==> src/rtl/enc_block_feeder_pkg.sv <==
// Shared constants and FSM encoding for the cipher block feeder.
// Only a 64-bit cipher block is supported, which gives eight bytes per block.
package enc_block_feeder_pkg;

  localparam int BLOCK_LENGTH = 64;
  localparam int BYTE_COUNT   = BLOCK_LENGTH / 8;
  localparam int COUNT_W      = $clog2(BYTE_COUNT);

  typedef enum logic [1:0] {
    COLLECT = 2'd0,
    START   = 2'd1,
    WAIT    = 2'd2,
    OUTPUT  = 2'd3
  } state_t;

endpackage

==> src/rtl/enc_block_feeder_if.sv <==
// Byte input, encoder handshake and ciphertext output of the block feeder.
// The master modport is the feeder itself; the slave modport is its environment.
interface enc_block_feeder_if;
  import enc_block_feeder_pkg::*;

  logic                    in_valid;
  logic [7:0]              in_byte;
  logic                    in_ready;
  logic                    iv_load;
  logic [BLOCK_LENGTH-1:0] iv;
  logic                    enc_start;
  logic [BLOCK_LENGTH-1:0] enc_p_text;
  logic                    enc_done;
  logic [BLOCK_LENGTH-1:0] enc_c_text;
  logic                    out_valid;
  logic [BLOCK_LENGTH-1:0] out_data;
  logic                    out_ready;
  logic                    busy;

  modport master (
    input  in_valid, in_byte, iv_load, iv, enc_done, enc_c_text, out_ready,
    output in_ready, enc_start, enc_p_text, out_valid, out_data, busy
  );

  modport slave (
    output in_valid, in_byte, iv_load, iv, enc_done, enc_c_text, out_ready,
    input  in_ready, enc_start, enc_p_text, out_valid, out_data, busy
  );

endinterface

==> src/rtl/enc_block_feeder.sv <==
// Packs an MSB-first byte stream into 64-bit blocks, hands each to an external
// encoder and holds the ciphertext until taken. Define ENC_FEEDER_CBC_EN for CBC chaining.
module enc_block_feeder
  import enc_block_feeder_pkg::*;
#(
  parameter int BLOCK_LENGTH = enc_block_feeder_pkg::BLOCK_LENGTH
) (
  input  logic               clk,
  input  logic               reset,
  enc_block_feeder_if.master bus
);

  state_t                  state;
  logic [COUNT_W-1:0]      count;
  logic [BLOCK_LENGTH-1:0] block_q;
  logic [BLOCK_LENGTH-1:0] out_data_q;
  logic                    in_ready_q;
  logic                    enc_start_q;
  logic                    out_valid_q;
  logic                    busy_q;
  logic                    accept;

  assign accept = bus.in_valid && in_ready_q;

`ifdef ENC_FEEDER_CBC_EN
  logic [BLOCK_LENGTH-1:0] chain_q;

  // Block and chain only change in COLLECT / on leaving WAIT, so this stays stable for the encoder.
  assign bus.enc_p_text = block_q ^ chain_q;

  always_ff @(posedge clk or negedge reset) begin
    if (!reset) begin
      chain_q <= '0;
    end else if (state == COLLECT && count == '0 && bus.iv_load) begin
      chain_q <= bus.iv;
    end else if (state == WAIT && bus.enc_done) begin
      chain_q <= bus.enc_c_text;
    end
  end
`else
  logic unused_cbc;

  assign bus.enc_p_text = block_q;
  assign unused_cbc     = ^{bus.iv_load, bus.iv};
`endif

  assign bus.in_ready  = in_ready_q;
  assign bus.enc_start = enc_start_q;
  assign bus.out_valid = out_valid_q;
  assign bus.out_data  = out_data_q;
  assign bus.busy      = busy_q;

  // NOTE: all state below uses non-blocking assignments so every register
  // samples the pre-edge values; blocking here would create order-dependent races.
  always_ff @(posedge clk or negedge reset) begin
    if (!reset) begin
      state       <= COLLECT;
      count       <= '0;
      block_q     <= '0;
      out_data_q  <= '0;
      in_ready_q  <= 1'b0;
      enc_start_q <= 1'b0;
      out_valid_q <= 1'b0;
      busy_q      <= 1'b0;
    end else begin
      enc_start_q <= 1'b0;
      unique case (state)
        COLLECT: begin
          in_ready_q <= 1'b1;
          if (accept) begin
            for (int i = 0; i < BYTE_COUNT; i++) begin
              if (count == COUNT_W'(i)) begin
                block_q[(BYTE_COUNT-1-i)*8 +: 8] <= bus.in_byte;
              end
            end
            count <= count + 1'b1;
            if (count == COUNT_W'(BYTE_COUNT-1)) begin
              state       <= START;
              in_ready_q  <= 1'b0;
              enc_start_q <= 1'b1;
              busy_q      <= 1'b1;
            end
          end
        end
        START: begin
          state <= WAIT;
        end
        WAIT: begin
          if (bus.enc_done) begin
            out_data_q  <= bus.enc_c_text;
            out_valid_q <= 1'b1;
            state       <= OUTPUT;
          end
        end
        OUTPUT: begin
          if (bus.out_ready) begin
            out_valid_q <= 1'b0;
            busy_q      <= 1'b0;
            in_ready_q  <= 1'b1;
            state       <= COLLECT;
          end
        end
        default: begin
          state <= COLLECT;
        end
      endcase
    end
  end

endmodule

==> src/flat_wrapper.sv <==
// flat-port wrapper written by rule: the top's interface ports become plain ports
module enc_block_feeder_flat import enc_block_feeder_pkg::*;
#(
  parameter int BLOCK_LENGTH = enc_block_feeder_pkg::BLOCK_LENGTH
)
  (clk, reset, bus_in_valid, bus_in_byte, bus_iv_load, bus_iv, bus_enc_done, bus_enc_c_text, bus_out_ready, bus_in_ready, bus_enc_start, bus_enc_p_text, bus_out_valid, bus_out_data, bus_busy);
  enc_block_feeder_if bus_i ();
  input  logic clk;
  input  logic reset;
  input wire logic [$bits(bus_i.in_valid)-1:0] bus_in_valid;
  input wire logic [$bits(bus_i.in_byte)-1:0] bus_in_byte;
  input wire logic [$bits(bus_i.iv_load)-1:0] bus_iv_load;
  input wire logic [$bits(bus_i.iv)-1:0] bus_iv;
  input wire logic [$bits(bus_i.enc_done)-1:0] bus_enc_done;
  input wire logic [$bits(bus_i.enc_c_text)-1:0] bus_enc_c_text;
  input wire logic [$bits(bus_i.out_ready)-1:0] bus_out_ready;
  output wire logic [$bits(bus_i.in_ready)-1:0] bus_in_ready;
  output wire logic [$bits(bus_i.enc_start)-1:0] bus_enc_start;
  output wire logic [$bits(bus_i.enc_p_text)-1:0] bus_enc_p_text;
  output wire logic [$bits(bus_i.out_valid)-1:0] bus_out_valid;
  output wire logic [$bits(bus_i.out_data)-1:0] bus_out_data;
  output wire logic [$bits(bus_i.busy)-1:0] bus_busy;
  assign bus_i.in_valid = bus_in_valid;
  assign bus_i.in_byte = bus_in_byte;
  assign bus_i.iv_load = bus_iv_load;
  assign bus_i.iv = bus_iv;
  assign bus_i.enc_done = bus_enc_done;
  assign bus_i.enc_c_text = bus_enc_c_text;
  assign bus_i.out_ready = bus_out_ready;
  assign bus_in_ready = bus_i.in_ready;
  assign bus_enc_start = bus_i.enc_start;
  assign bus_enc_p_text = bus_i.enc_p_text;
  assign bus_out_valid = bus_i.out_valid;
  assign bus_out_data = bus_i.out_data;
  assign bus_busy = bus_i.busy;
  enc_block_feeder #(.BLOCK_LENGTH(BLOCK_LENGTH)) u_core (.clk(clk), .reset(reset), .bus(bus_i));
endmodule
==> config.mk <==
export PLATFORM = asap7
export DESIGN_NAME = enc_block_feeder_flat
export DESIGN_NICKNAME = d
export VERILOG_FILES = /design/src/rtl/enc_block_feeder_pkg.sv /design/src/rtl/enc_block_feeder_if.sv /design/src/rtl/enc_block_feeder.sv /design/src/flat_wrapper.sv
export SDC_FILE = /design/constraint.sdc
export NUM_CORES = 1
export LEC_CHECK = 0
export BUFFER_PORTS_ARGS = -buffer_cell BUFx3_ASAP7_75t_R
export CORE_ASPECT_RATIO = 1.1
export CORE_MARGIN = 2.5
export CORE_UTILIZATION = 50
export CORNER = BC
export CTS_CLUSTER_DIAMETER = 50
export DETAILED_ROUTE_END_ITERATION = 7
export PLACE_DENSITY = 0.9
export SLEW_MARGIN = 20
export SYNTH_ARGS = -nofsm -noshare
export SYNTH_HDL_FRONTEND = slang
export SYNTH_SLANG_ARGS = --single-unit
export TNS_END_PERCENT = 20
==> constraint.sdc <==
# times in ps, capacitances in fF
create_clock -name clk -period 187 [get_ports clk]
set_input_delay 18.7 -clock clk [delete_from_list [all_inputs] [get_ports clk]]
set_output_delay 18.7 -clock clk [all_outputs]
set_load 2 [all_outputs]
==> metrics.md, run 1 <==
| Metric | Value |
|---|---|
| Status | `completed` |
| Via Count | `7876` |
| HP Class | `primary input to register` |
| Number of buffers created by CTS | `17` |
| Worst Tran Pin Value | `91.66 ps` |
| Combinational share of power | `0.464` |
| Post-synthesis adder-cell area fraction | `0` |
| Port bufs | `208` |
| Fin. Hold Viols | `0` |
| Mean post-synth cell area | `0.1469 um^2` |
| Worst r2r src | `u_core.count[1]` |
| Largest net degree at the start of global routing | `45` |
| Total Power | `5.999 mW` |
| DRC | `0` |
| FP Rows | `50` |
| DR pass1 iterations | `4` |
| Power Internal | `3.939 mW` |
| DP HPWL | `1.823 mm` |
| Pleak | `69.65 nW` |
| Iter 0 DRT Violations | `194` |
| Die area | `332.6 um^2` |
| Drt wl/cell | `2.430 um` |
| Vert. Die Dim | `18.88 um` |
| Die width | `17.62 um` |
| H-tree depth | `4` |
| Slowest stage delay, CP | `56 ps` |
| Hold Crit Start | `bus_in_byte[2]` |
| Diode count | `0` |
| Sequential area share after synthesis | `0.5931` |
| Pre-CTS setup slack | `6.861 ps` |
| Post-synthesis simple-gate area fraction | `0.1562` |
| Combinational family with the most area after synthesis | `simple AND/OR/NAND/NOR gates` |
| Placed Area | `114.4 um^2` |
| Gpl congestion | `0.5780` |
| CP cell instances | `OR2x2 -> OR5x1 -> BUFx6f -> NAND2x1 -> OA21x2` |
| Setup crit start kind | `register` |
| MaxCap Viol Count | `0` |
| Worst EP required | `234 ps` |
| Slowest CP cell | `DFFASRHQNx1` |
| Area Growth Syn to Fin | `50.33%` |
| Yosys cell types | `23` |
| Final WS setup | `4.141 ps` |
| Initial core utilization | `0.5178` |
| Clock Skews | `3.240 ps` |
| Fin util | `0.7784` |
| Switching pwr | `2.059 mW` |
| Core box area | `169.1 um^2` |
| Peak VDD IR | `14.45 mV` |
| Synth warn | `1` |
| Crit path DAT | `229 ps` |
| Final Cycle Share | `0.9779` |
| Grt ovf | `0` |
| CP Class | `register to register` |
| Clock root buffer | `BUFx4` |
| Crit Path Max Fanout | `16` |
| Setup_tns | `0 ps` |
| RSZ-0062 raised after global routing | `no` |
| Setup violators final | `0` |
| Mapped Area | `87.57 um^2` |
| Max-slew violation count | `0` |
| M3 global-route usage | `0.2444` |
| GR peak layer | `M3` |
| Minimum clock period | `182.9 ps` |
| Antenna Nets Post-Route | `0` |
| Ratio of cells with drive above 1 in the final layout | `0.4889` |
| M2 track demand over resource | `0.1832` |
| Fill count | `630` |
| Sequential Power Share | `0.340` |
| Ports | `274` |
| Via density | `6.408` |
| First-pass GRT wire length | `4.392 mm` |
| GRT Total Usage | `0.1079` |
| Sinks on Clock Net | `137` |
| Clk pwr share | `0.196` |
| Max Freq | `5.469 GHz` |
| Clk buf depth | `2` |
| Vias in the first global route | `7404` |
| Clock Pin Slew Worst Setup and Hold Paths | `11 ps` |
| Post-Synthesis Cells | `596` |
| CP startpoint | `u_core.count[1]` |
| Rel. slew slack | `0.7136` |
| Post-layout net count | `1258` |
| Compound-Gate Fraction of Synth Area | `0.1432` |
| Power Dens Cells | `45570 nW/um^2` |
| Worst-Skew Late Latency | `61 ps` |
| CP endpoint kind | `register` |
| Post-synthesis xor/xnor area fraction | `0.003663` |
| CTS tree | `done` |
| Routed WL | `2.987 mm` |
| Switching Share | `0.3433` |
| Post-layout instance area | `131.6 um^2` |
| M4 usage | `0.03967` |
| FF+latch count, synth | `137` |
[stage by stage]
| stage | hold WS, ps | std cells |
|---|---|---|
| final | 3.516 | 1229 |
| after global routing | 0.2182 | 1229 |
| after CTS | 1.352 | 1227 |
| after detailed placement | 30.21 | 1035 |
| after global placement | 29.63 | 1035 |
| after floorplan | 1.797 | 732 |
[per-layer routing]
layer | wire length, um | part of all wire
M7 | 0 | 0
M6 | 0 | 0
M5 | 236 | 0.079
M4 | 401 | 0.13
M3 | 1600 | 0.54
M2 | 749 | 0.25
[synth_stat cells (all sizes together)]
| cell | count | area [um^2] |
|---|---|---|
| AND3 | 28 | 2.449 |
| OAI21 | 1 | 0.1166 |
| OR2 | 3 | 0.2624 |
| OR5 | 5 | 0.5832 |
| AND2 | 74 | 6.474 |
| OA21 | 35 | 3.572 |
| XNOR2 | 2 | 0.3208 |
| DFFASRHQN | 137 | 51.93 |
| AOI21 | 3 | 0.3499 |
| AND4 | 2 | 0.2041 |
| AO21 | 96 | 8.500 |
| OR3 | 10 | 0.8748 |
| NAND2 | 29 | 2.537 |
| BUF | 29 | 2.872 |
| TIEHI | 1 | 0.04374 |
| INV | 140 | 6.182 |
| AND5 | 1 | 0.2916 |
[final timing paths]
check | cells past startpoint | to | slack (ps)
min in group asynchronous | 5 | u_core.bus.enc_p_text[18] | 11
min | 4 | u_core.bus.enc_p_text[10] | 4
min reg2reg | 1 | u_core.bus.busy | 40
max | 5 | u_core.bus.enc_p_text[36] | 4
max reg2reg | 5 | u_core.bus.enc_p_text[36] | 4
max in group asynchronous | 5 | u_core.state[0] | 135
[placed cells by master (no fill, tap or decap)]
cell type,n
OAI21x1,1
OA21x2,35
BUFx4,1
BUFx8,1
AND4x1,2
AO21x2,7
BUFx6f,10
INVx4,3
OR5x1,5
TIEHIx1,137
AOI21x1,3
DFFASRHQNx1,137
INVx2,2
BUFx12,4
OR3x1,10
XNOR2x2,2
INVx3,4
NAND2x1,28
NAND2x2,1
AO21x1,89
INVx5,2
BUFx10,16
BUFx3,224
AND2x2,74
BUFx2,162
OR2x2,3
INVx1,137
AND5x2,1
AND3x1,28
[layout make-up]
| cell class | instances | area, um^2 | area share |
|---|---|---|---|
| flip-flops and latches | 137 | 51.93 | 0.3945 |
| repair buffers | 394 | 32.72 | 0.2485 |
| multi-input cells | 289 | 26.59 | 0.2020 |
| inverters | 140 | 6.182 | 0.04696 |
| tie cells | 137 | 5.992 | 0.04552 |
| clock buffers | 24 | 4.622 | 0.03511 |
| well taps | 100 | 2.916 | 0.02215 |
| clock inverters | 8 | 0.6853 | 0.005205 |
[power by group through the flow]
stage | combinational, mW | sequential, mW | clock, mW
2_1_floorplan | 1.62 | 2.02 | 0
3_3_place_gp | 2.61 | 2.04 | 0
3_5_place_dp | 2.63 | 2.05 | 0
4_1_cts | 2.73 | 2.02 | 1.17
5_1_grt | 2.89 | 2.06 | 1.21
6_report | 2.78 | 2.04 | 1.18
[repair_timing]
item / CTS / global route
hold buffers: 160 / 0
setup buffers: 0 / 2
setup endpoints to repair: 0 / 34
gates resized for setup: 0 / 3
endpoints found under the hold margin: 158 / 0
[registers in the layout (all words and copies together) (netlist names)]
signal                 flops
u_core.bus.busy            1
u_core.count               3
u_core.bus.enc_p_text     64
u_core.bus.out_data       64
u_core.bus.out_valid       1
u_core.bus.in_ready        1
u_core.state               2
u_core.bus.enc_start       1
[critical path, delay by kind of cell, from the launching register on]
family / cells / cell delay (ps)
simple gates: 3 / 72
flops: 1 / 56
buf+inv: 1 / 19
compound gates: 1 / 18
[cells by family after synthesis]
family,Yosys count
other cells,1
compound gates,135
buf+inv,169
xor+xnor,2
simple gates,152
flops,137
Power figures use the tool's default switching activity.
==> run 2, diff against run 1 <==
ABC_AREA = 1   (was default)
CORE_UTILIZATION = 51   (was 50)
GPL_TIMING_DRIVEN = 0   (was default)
==> metrics.md, run 2 <==
| Metric | Value |
|---|---|
| RSZ-0062 raised after global routing | `yes` |
| DR pass1 iterations | `4 (unchanged)` |
| Fin. Hold Viols | `0 (unchanged)` |
| Fill count | `658 (+4.4%)` |
| FP Rows | `52 (+4.0%)` |
| Grt ovf | `0 (unchanged)` |
| Max Freq | `5.313 GHz (-2.9%)` |
| Vert. Die Dim | `19.40 um (+2.7%)` |
| Area Growth Syn to Fin | `50.91%` |
| Fin util | `0.7938 (+0.01545)` |
| Number of buffers created by CTS | `17 (unchanged)` |
| Port bufs | `208 (unchanged)` |
| Pre-CTS setup slack | `1.012 ps (-5.849 ps)` |
| Largest net degree at the start of global routing | `138 (+210%)` |
| Rel. slew slack | `0.6777 (-0.03585)` |
| Reg2Reg Setup Slack | `-1 ps (-5 ps)` |
| MaxCap Viol Count | `0 (unchanged)` |
| Die area | `350.9 um^2 (+5.5%)` |
| Ratio of cells with drive above 1 in the final layout | `0.4297 (-0.05922)` |
| CP cell instances | `INVx1 -> AND3x1 -> BUFx3 -> BUFx2 -> AO21x1` |
| Vias in the first global route | `8006 (+8.1%)` |
| Commonest non-fill, non-tap cell in the layout | `BUFx2` |
| Commonest cells post-synth | `INVx1, DFFASRHQNx1, NOR2x1` |
| First-pass GRT wire length | `4.740 mm (+7.9%)` |
| Via Count | `8728 (+11%)` |
| Clk buf depth | `2 (unchanged)` |
| Top-count cell post-synth | `INVx1` |
| Cell taking the most area after synthesis | `DFFASRHQNx1` |
| Worst r2r src | `u_core.state[1]` |
| Via density | `6.404 (about the same)` |
| FF+latch count, synth | `137 (unchanged)` |
| Reg2Reg Depth | `5 (unchanged)` |
| Failing checks | `negative setup slack` |
| Gpl congestion | `0.5525 (-4.4%)` |
| Yosys cell types | `23 (unchanged)` |
| Sequential area share after synthesis | `0.5404 (-0.05272)` |
| Most frequent cells in the layout | `BUFx2, BUFx3, INVx1, DFFASRHQNx1, TIEHIx1` |
| Post-layout net count | `1389 (+10%)` |
| Total Power | `6.730 mW (+12%)` |
| CP endpoint kind | `register` |
| Crit path DAT | `234 ps (+5 ps)` |
| Ports | `274 (unchanged)` |
| H-tree depth | `4 (unchanged)` |
| Top_reg_cell synth | `DFFASRHQNx1` |
| Iter 0 DRT Violations | `246 (+27%)` |
| Post-Synthesis Cells | `662 (+11%)` |
| Worst-Skew Late Latency | `61 ps (about the same)` |
| Hold Crit Start | `bus_out_ready` |
| CP bufs+invs | `3 (+2)` |
| Worst EP required | `233 ps (about the same)` |
| Die width | `18.09 um (+2.7%)` |
| Crit-path leading delay family | `buffers and inverters` |
| DP HPWL | `1.927 mm (+5.8%)` |
| Crit Path Max Fanout | `10 (-6)` |
| DRC | `0 (unchanged)` |
| Setup violators final | `4 (+4)` |
| Status | `finished with violations` |
| Worst Tran Pin Value | `103.1 ps (+11.47 ps)` |
| Final WS setup | `-1.227 ps (-5.367 ps)` |
| Slowest stage delay, CP | `55 ps (about the same)` |
| Setup crit start kind | `register` |
| Clock Pin Slew Worst Setup and Hold Paths | `12 ps (about the same)` |
| Final Cycle Share | `1.007 (+0.02870)` |
| Antenna Nets Post-Route | `0 (unchanged)` |
| Synth top area share | `0.5404 (-0.05272)` |
| GRT Total Usage | `0.1071 (-0.0007502)` |
| Drt wl/cell | `2.453 um (+0.92%)` |
| Pleak | `74.33 nW (+6.7%)` |
| Slowest CP cell | `DFFASRHQNx1` |
| Mean post-synth cell area | `0.1452 um^2 (-1.2%)` |
| Clock root buffer | `BUFx4` |
| Routed WL | `3.343 mm (+12%)` |
| CTS tree | `done` |
| Hold Path End | `u_core.state[0]` |
| Fraction of registers with async set/reset | `1.000 (unchanged)` |
| HP Class | `primary input to register` |
| Initial core utilization | `0.5260 (+0.008254)` |
| Area contributors post-synth | `DFFASRHQNx1, NOR2x1, INVx1` |
| Mapped Area | `96.11 um^2 (+9.8%)` |
| Sinks on Clock Net | `137 (unchanged)` |
| Core box area | `182.7 um^2 (+8.0%)` |
| Peak VDD IR | `12.84 mV (-11%)` |
| Minimum clock period | `188.2 ps (+5.367 ps)` |
| Diode count | `0 (unchanged)` |
| Max-slew violation count | `0 (unchanged)` |
| Power Dens Cells | `46400 nW/um^2 (+1.8%)` |
| Synth warn | `1 (unchanged)` |
| Worst Hold Depth | `6 (+2)` |
| CP Class | `register to register` |
| Reg2reg end | `u_core.bus.out_data[30]` |
| Clock Skews | `3.865 ps (+0.6247 ps)` |
run 2: metrics by stage:
step,instances,hold slack (ps),area [um^2],setup TNS (ps)
CTS,1357,0.9448,144.1,0
finish,1363,3.514,145.0,-1.915
global route,1363,0.2467,145.0,-7.122
floorplan,798,1.797,102.1,0
global placement,1110,32.66,123.3,0
detailed placement,1110,32.78,123.3,0
run 2: worst max-delay path by stage:
stage,end,cells after the start,startpoint
6_report,u_core.bus.out_data[30],5,u_core.state[1]
5_1_grt,u_core.bus.out_data[30],5,u_core.state[1]
4_1_cts,u_core.count[0],4,u_core.state[1]
3_5_place_dp,u_core.bus.enc_p_text[38],6,u_core.state[1]
3_3_place_gp,u_core.bus.enc_p_text[38],6,u_core.state[1]
2_1_floorplan,u_core.bus.enc_p_text[37],7,u_core.bus.in_ready
run 2: per-layer routing:
| layer | routed length (um) | GRT usage | vias up |
|---|---|---|---|
| M1 | - | - | 3032 |
| M4 | 599 | 0.05634 | 118 |
| M7 | 0 | 0 | - |
| M5 | 132 | 0.02710 | 0 |
| M3 | 1605 | 0.2125 | 1021 |
| M2 | 1005 | 0.2291 | 4557 |
| M6 | 0 | 0 | 0 |
run 2: logic make-up (layout without fill, tap and decap cells):
group	Yosys count	count (layout)	synth area share
AOI/OAI and AO/OA	132	132	0.1362
xor gates and xnor gates	2	2	0.003337
buffers and inverters	182	643	0.1006
DFF	137	137	0.5404
other	1	137	0.0004551
and+or+nand+nor	208	208	0.2191
run 2: tightest hold or removal path, cell delays in order:
cell     delay, ps
BUFx2           11
BUFx3           11
BUFx2           13
INVx1            6
NAND2x1         10
NAND3x1          7
run 2: what timing repair did:
action / 4_1_cts / 5_1_grt
resized for setup: 0 / 0
setup buffers: 3 / 0
hold endpoints to repair: 110 / 28
pin swaps: 1 / 0
setup endpoints to repair: 2 / 3
hold buffers: 213 / 4
run 2: area by class of cell:
cell class / count / area [um^2] / share of cell area
tie cells: 137 / 5.992 / 0.04131
repair buffers: 430 / 34.93 / 0.2409
multi-input cells: 342 / 34.47 / 0.2376
clock inverters: 9 / 0.7582 / 0.005227
flip-flops and latches: 137 / 51.93 / 0.3581
clock buffers: 22 / 4.257 / 0.02935
inverters: 153 / 6.809 / 0.04694
well taps: 104 / 3.033 / 0.02091
plain buffers: 29 / 2.858 / 0.01970
run 2: where the power goes:
group | switching, mW | internal (mW)
sequential | 0.356 | 1.87
combinational | 1.82 | 1.56
clock | 0.471 | 0.658
total | 2.65 | 4.08
==> run 3, diff against run 2 <==
==> constraint.sdc (replaced) <==
# times in ps, capacitances in fF
create_clock -name clk -period 187 [get_ports clk]
set_input_delay 37.4 -clock clk [delete_from_list [all_inputs] [get_ports clk]]
set_output_delay 37.4 -clock clk [all_outputs]
set_load 2 [all_outputs]
==> metrics.md, run 3 (synthesized netlist as in run 2, its figures left out) <==
| Metric | Value |
|---|---|
| MaxCap Viol Count | `0 (unchanged)` |
| M4 usage | `0.05231 (-0.004032)` |
| Port bufs | `208 (unchanged)` |
| FP Rows | `52 (unchanged)` |
| Power Dens Cells | `47500 nW/um^2 (+2.4%)` |
| Post-layout net count | `1305 (-6.0%)` |
| DR pass1 iterations | `4 (unchanged)` |
| Gpl congestion | `0.5525 (unchanged)` |
| Setup crit start kind | `register` |
| Diode count | `0 (unchanged)` |
| CTS tree | `done` |
| Area Growth Syn to Fin | `44.54%` |
| Largest net degree at the start of global routing | `138 (unchanged)` |
| Status | `finished with violations` |
| M2 track demand over resource | `0.2021 (-0.02702)` |
| Max-slew violation count | `0 (unchanged)` |
| DP HPWL | `1.927 mm (unchanged)` |
| Placed Area | `123.3 um^2 (unchanged)` |
| CP Class | `register to register` |
| Max Freq | `5.293 GHz (-0.38%)` |
| Ratio of cells with drive above 1 in the final layout | `0.3889 (-0.04077)` |
| Fin. Hold Viols | `0 (unchanged)` |
| Via Count | `8013 (-8.2%)` |
| Iter 0 DRT Violations | `214 (-13%)` |
| DRC | `0 (unchanged)` |
| Number of buffers created by CTS | `17 (unchanged)` |
| Post-layout instance area | `138.9 um^2 (-4.2%)` |
| Minimum clock period | `188.9 ps (+0.7198 ps)` |
| Via density | `6.265 (-2.2%)` |
| H-tree depth | `4 (unchanged)` |
| Worst Tran Pin Value | `80.34 ps (-22.79 ps)` |
| Routed WL | `2.924 mm (-13%)` |
| Sinks on Clock Net | `137 (unchanged)` |
| Core box area | `182.7 um^2 (unchanged)` |
| Ports | `274 (unchanged)` |
| Vert. Die Dim | `19.40 um (unchanged)` |
| Clock Skews | `3.821 ps (-0.04374 ps)` |
| Worst EP required | `241 ps (+8 ps)` |
| RSZ-0062 raised after global routing | `yes` |
| Rel. slew slack | `0.7489 (+0.07121)` |
| Drt wl/cell | `2.286 um (-6.8%)` |
| Clock Pin Slew Worst Setup and Hold Paths | `12 ps (about the same)` |
| Crit path DAT | `243 ps (+9 ps)` |
| Vias in the first global route | `7269 (-9.2%)` |
| Crit Path Max Fanout | `10 (unchanged)` |
| Failing checks | `negative setup slack` |
| CP endpoint kind | `register` |
| GRT Total Usage | `0.09354 (-0.01359)` |
| Pleak | `70.69 nW (-4.9%)` |
| Setup violators final | `1 (-3)` |
| Final Cycle Share | `1.010 (+0.003849)` |
| M3 global-route usage | `0.1812 (-0.03135)` |
| First-pass GRT wire length | `4.175 mm (-12%)` |
| Total Power | `6.599 mW (-1.9%)` |
| Die area | `350.9 um^2 (unchanged)` |
| HP Class | `primary input to register` |
| Commonest non-fill, non-tap cell in the layout | `BUFx3` |
| Final WS setup | `-1.947 ps (-0.7198 ps)` |
| Clock root buffer | `BUFx4` |
| GR peak layer | `M2` |
| Die width | `18.09 um (unchanged)` |
| Clk buf depth | `2 (unchanged)` |
| Peak VDD IR | `12.33 mV (-4.0%)` |
| Initial core utilization | `0.5260 (unchanged)` |
| Antenna Nets Post-Route | `0 (unchanged)` |
| Most frequent cells in the layout | `BUFx3, INVx1, BUFx2, DFFASRHQNx1, TIEHIx1` |
| Worst-Skew Late Latency | `61 ps (about the same)` |
| Grt ovf | `0 (unchanged)` |
==> run 3: changes by cell type in the layout (fill, tap and decap cells not counted), sizes merged <==
cell  change
BUF      -84
==> run 3: worst paths after layout <==
kind | to | slack, ps | startpoint | depth (start not counted)
min in group asynchronous | u_core.bus.out_data[57] | 11 | reset | 3
max reg2reg | u_core.bus.out_data[39] | -2 | u_core.state[1] | 6
max | u_core.bus.out_data[39] | -2 | u_core.state[1] | 6
min | u_core.bus.out_data[28] | 3 | bus_enc_c_text[28] | 3
min reg2reg | u_core.bus.enc_p_text[24] | 46 | u_core.bus.enc_p_text[24] | 3
max in group asynchronous | u_core.bus.enc_p_text[49] | 70 | reset | 5
==> run 3: per-stage QoR <==
step / setup WS (ps) / cells / setup TNS, ps / hold slack (ps) / util
final: -1.947 / 1279 / -1.947 / 2.702 / 0.7603
after global routing: -5.554 / 1279 / -7.131 / 0.2243 / 0.7603
after CTS: 3.821 / 1260 / 0 / 0.008007 / 0.7500
after detailed placement: 1.012 / 1110 / 0 / 45.82 / 0.6748
after global placement: 2.797 / 1110 / 0 / 45.61 / 0.6748
after floorplan: 15.75 / 798 / 0 / 20.50 / -
==> run 3: repair_timing <==
item	4_1_cts	5_1_grt
pin swaps	1	0
endpoints found under the hold margin	92	49
setup endpoints to repair	2	2
resized for setup	0	0
hold buffers	116	17
setup buffers	3	0
==> run 3: routing by layer <==
metal / routed length (um) / vias to the layer above / share of wire
M1: - / 2864 / -
M2: 932 / 4253 / 0.32
M3: 1400 / 791 / 0.48
M4: 488 / 105 / 0.17
M5: 103 / 0 / 0.035
M6: 0 / 0 / 0
M7: 0 / - / 0
==> run 3: report_power, final <==
| part | internal, mW | switching [mW] |
|---|---|---|
| Sequential | 1.87 | 0.338 |
| Combinational | 1.51 | 1.77 |
| Clock | 0.657 | 0.458 |
==> run 3: critical path, cell delays in order (launching register included) <==
cell	delay [ps]
DFFASRHQNx1	55
INVx1	12
AND3x1	26
BUFx3	24
BUFx4f	24
NOR2x1	15
AO21x1	21
==> run 3: final cells by class <==
cell class	count	area, um^2
buffer	29	2.858
clock buffer	22	4.257
clock inverter	9	0.7582
fill	698	43.80
inverter	153	6.809
multi-input combinational	342	34.47
sequential	137	51.93
tap	104	3.033
tie	137	5.992
timing repair buffer	346	28.81
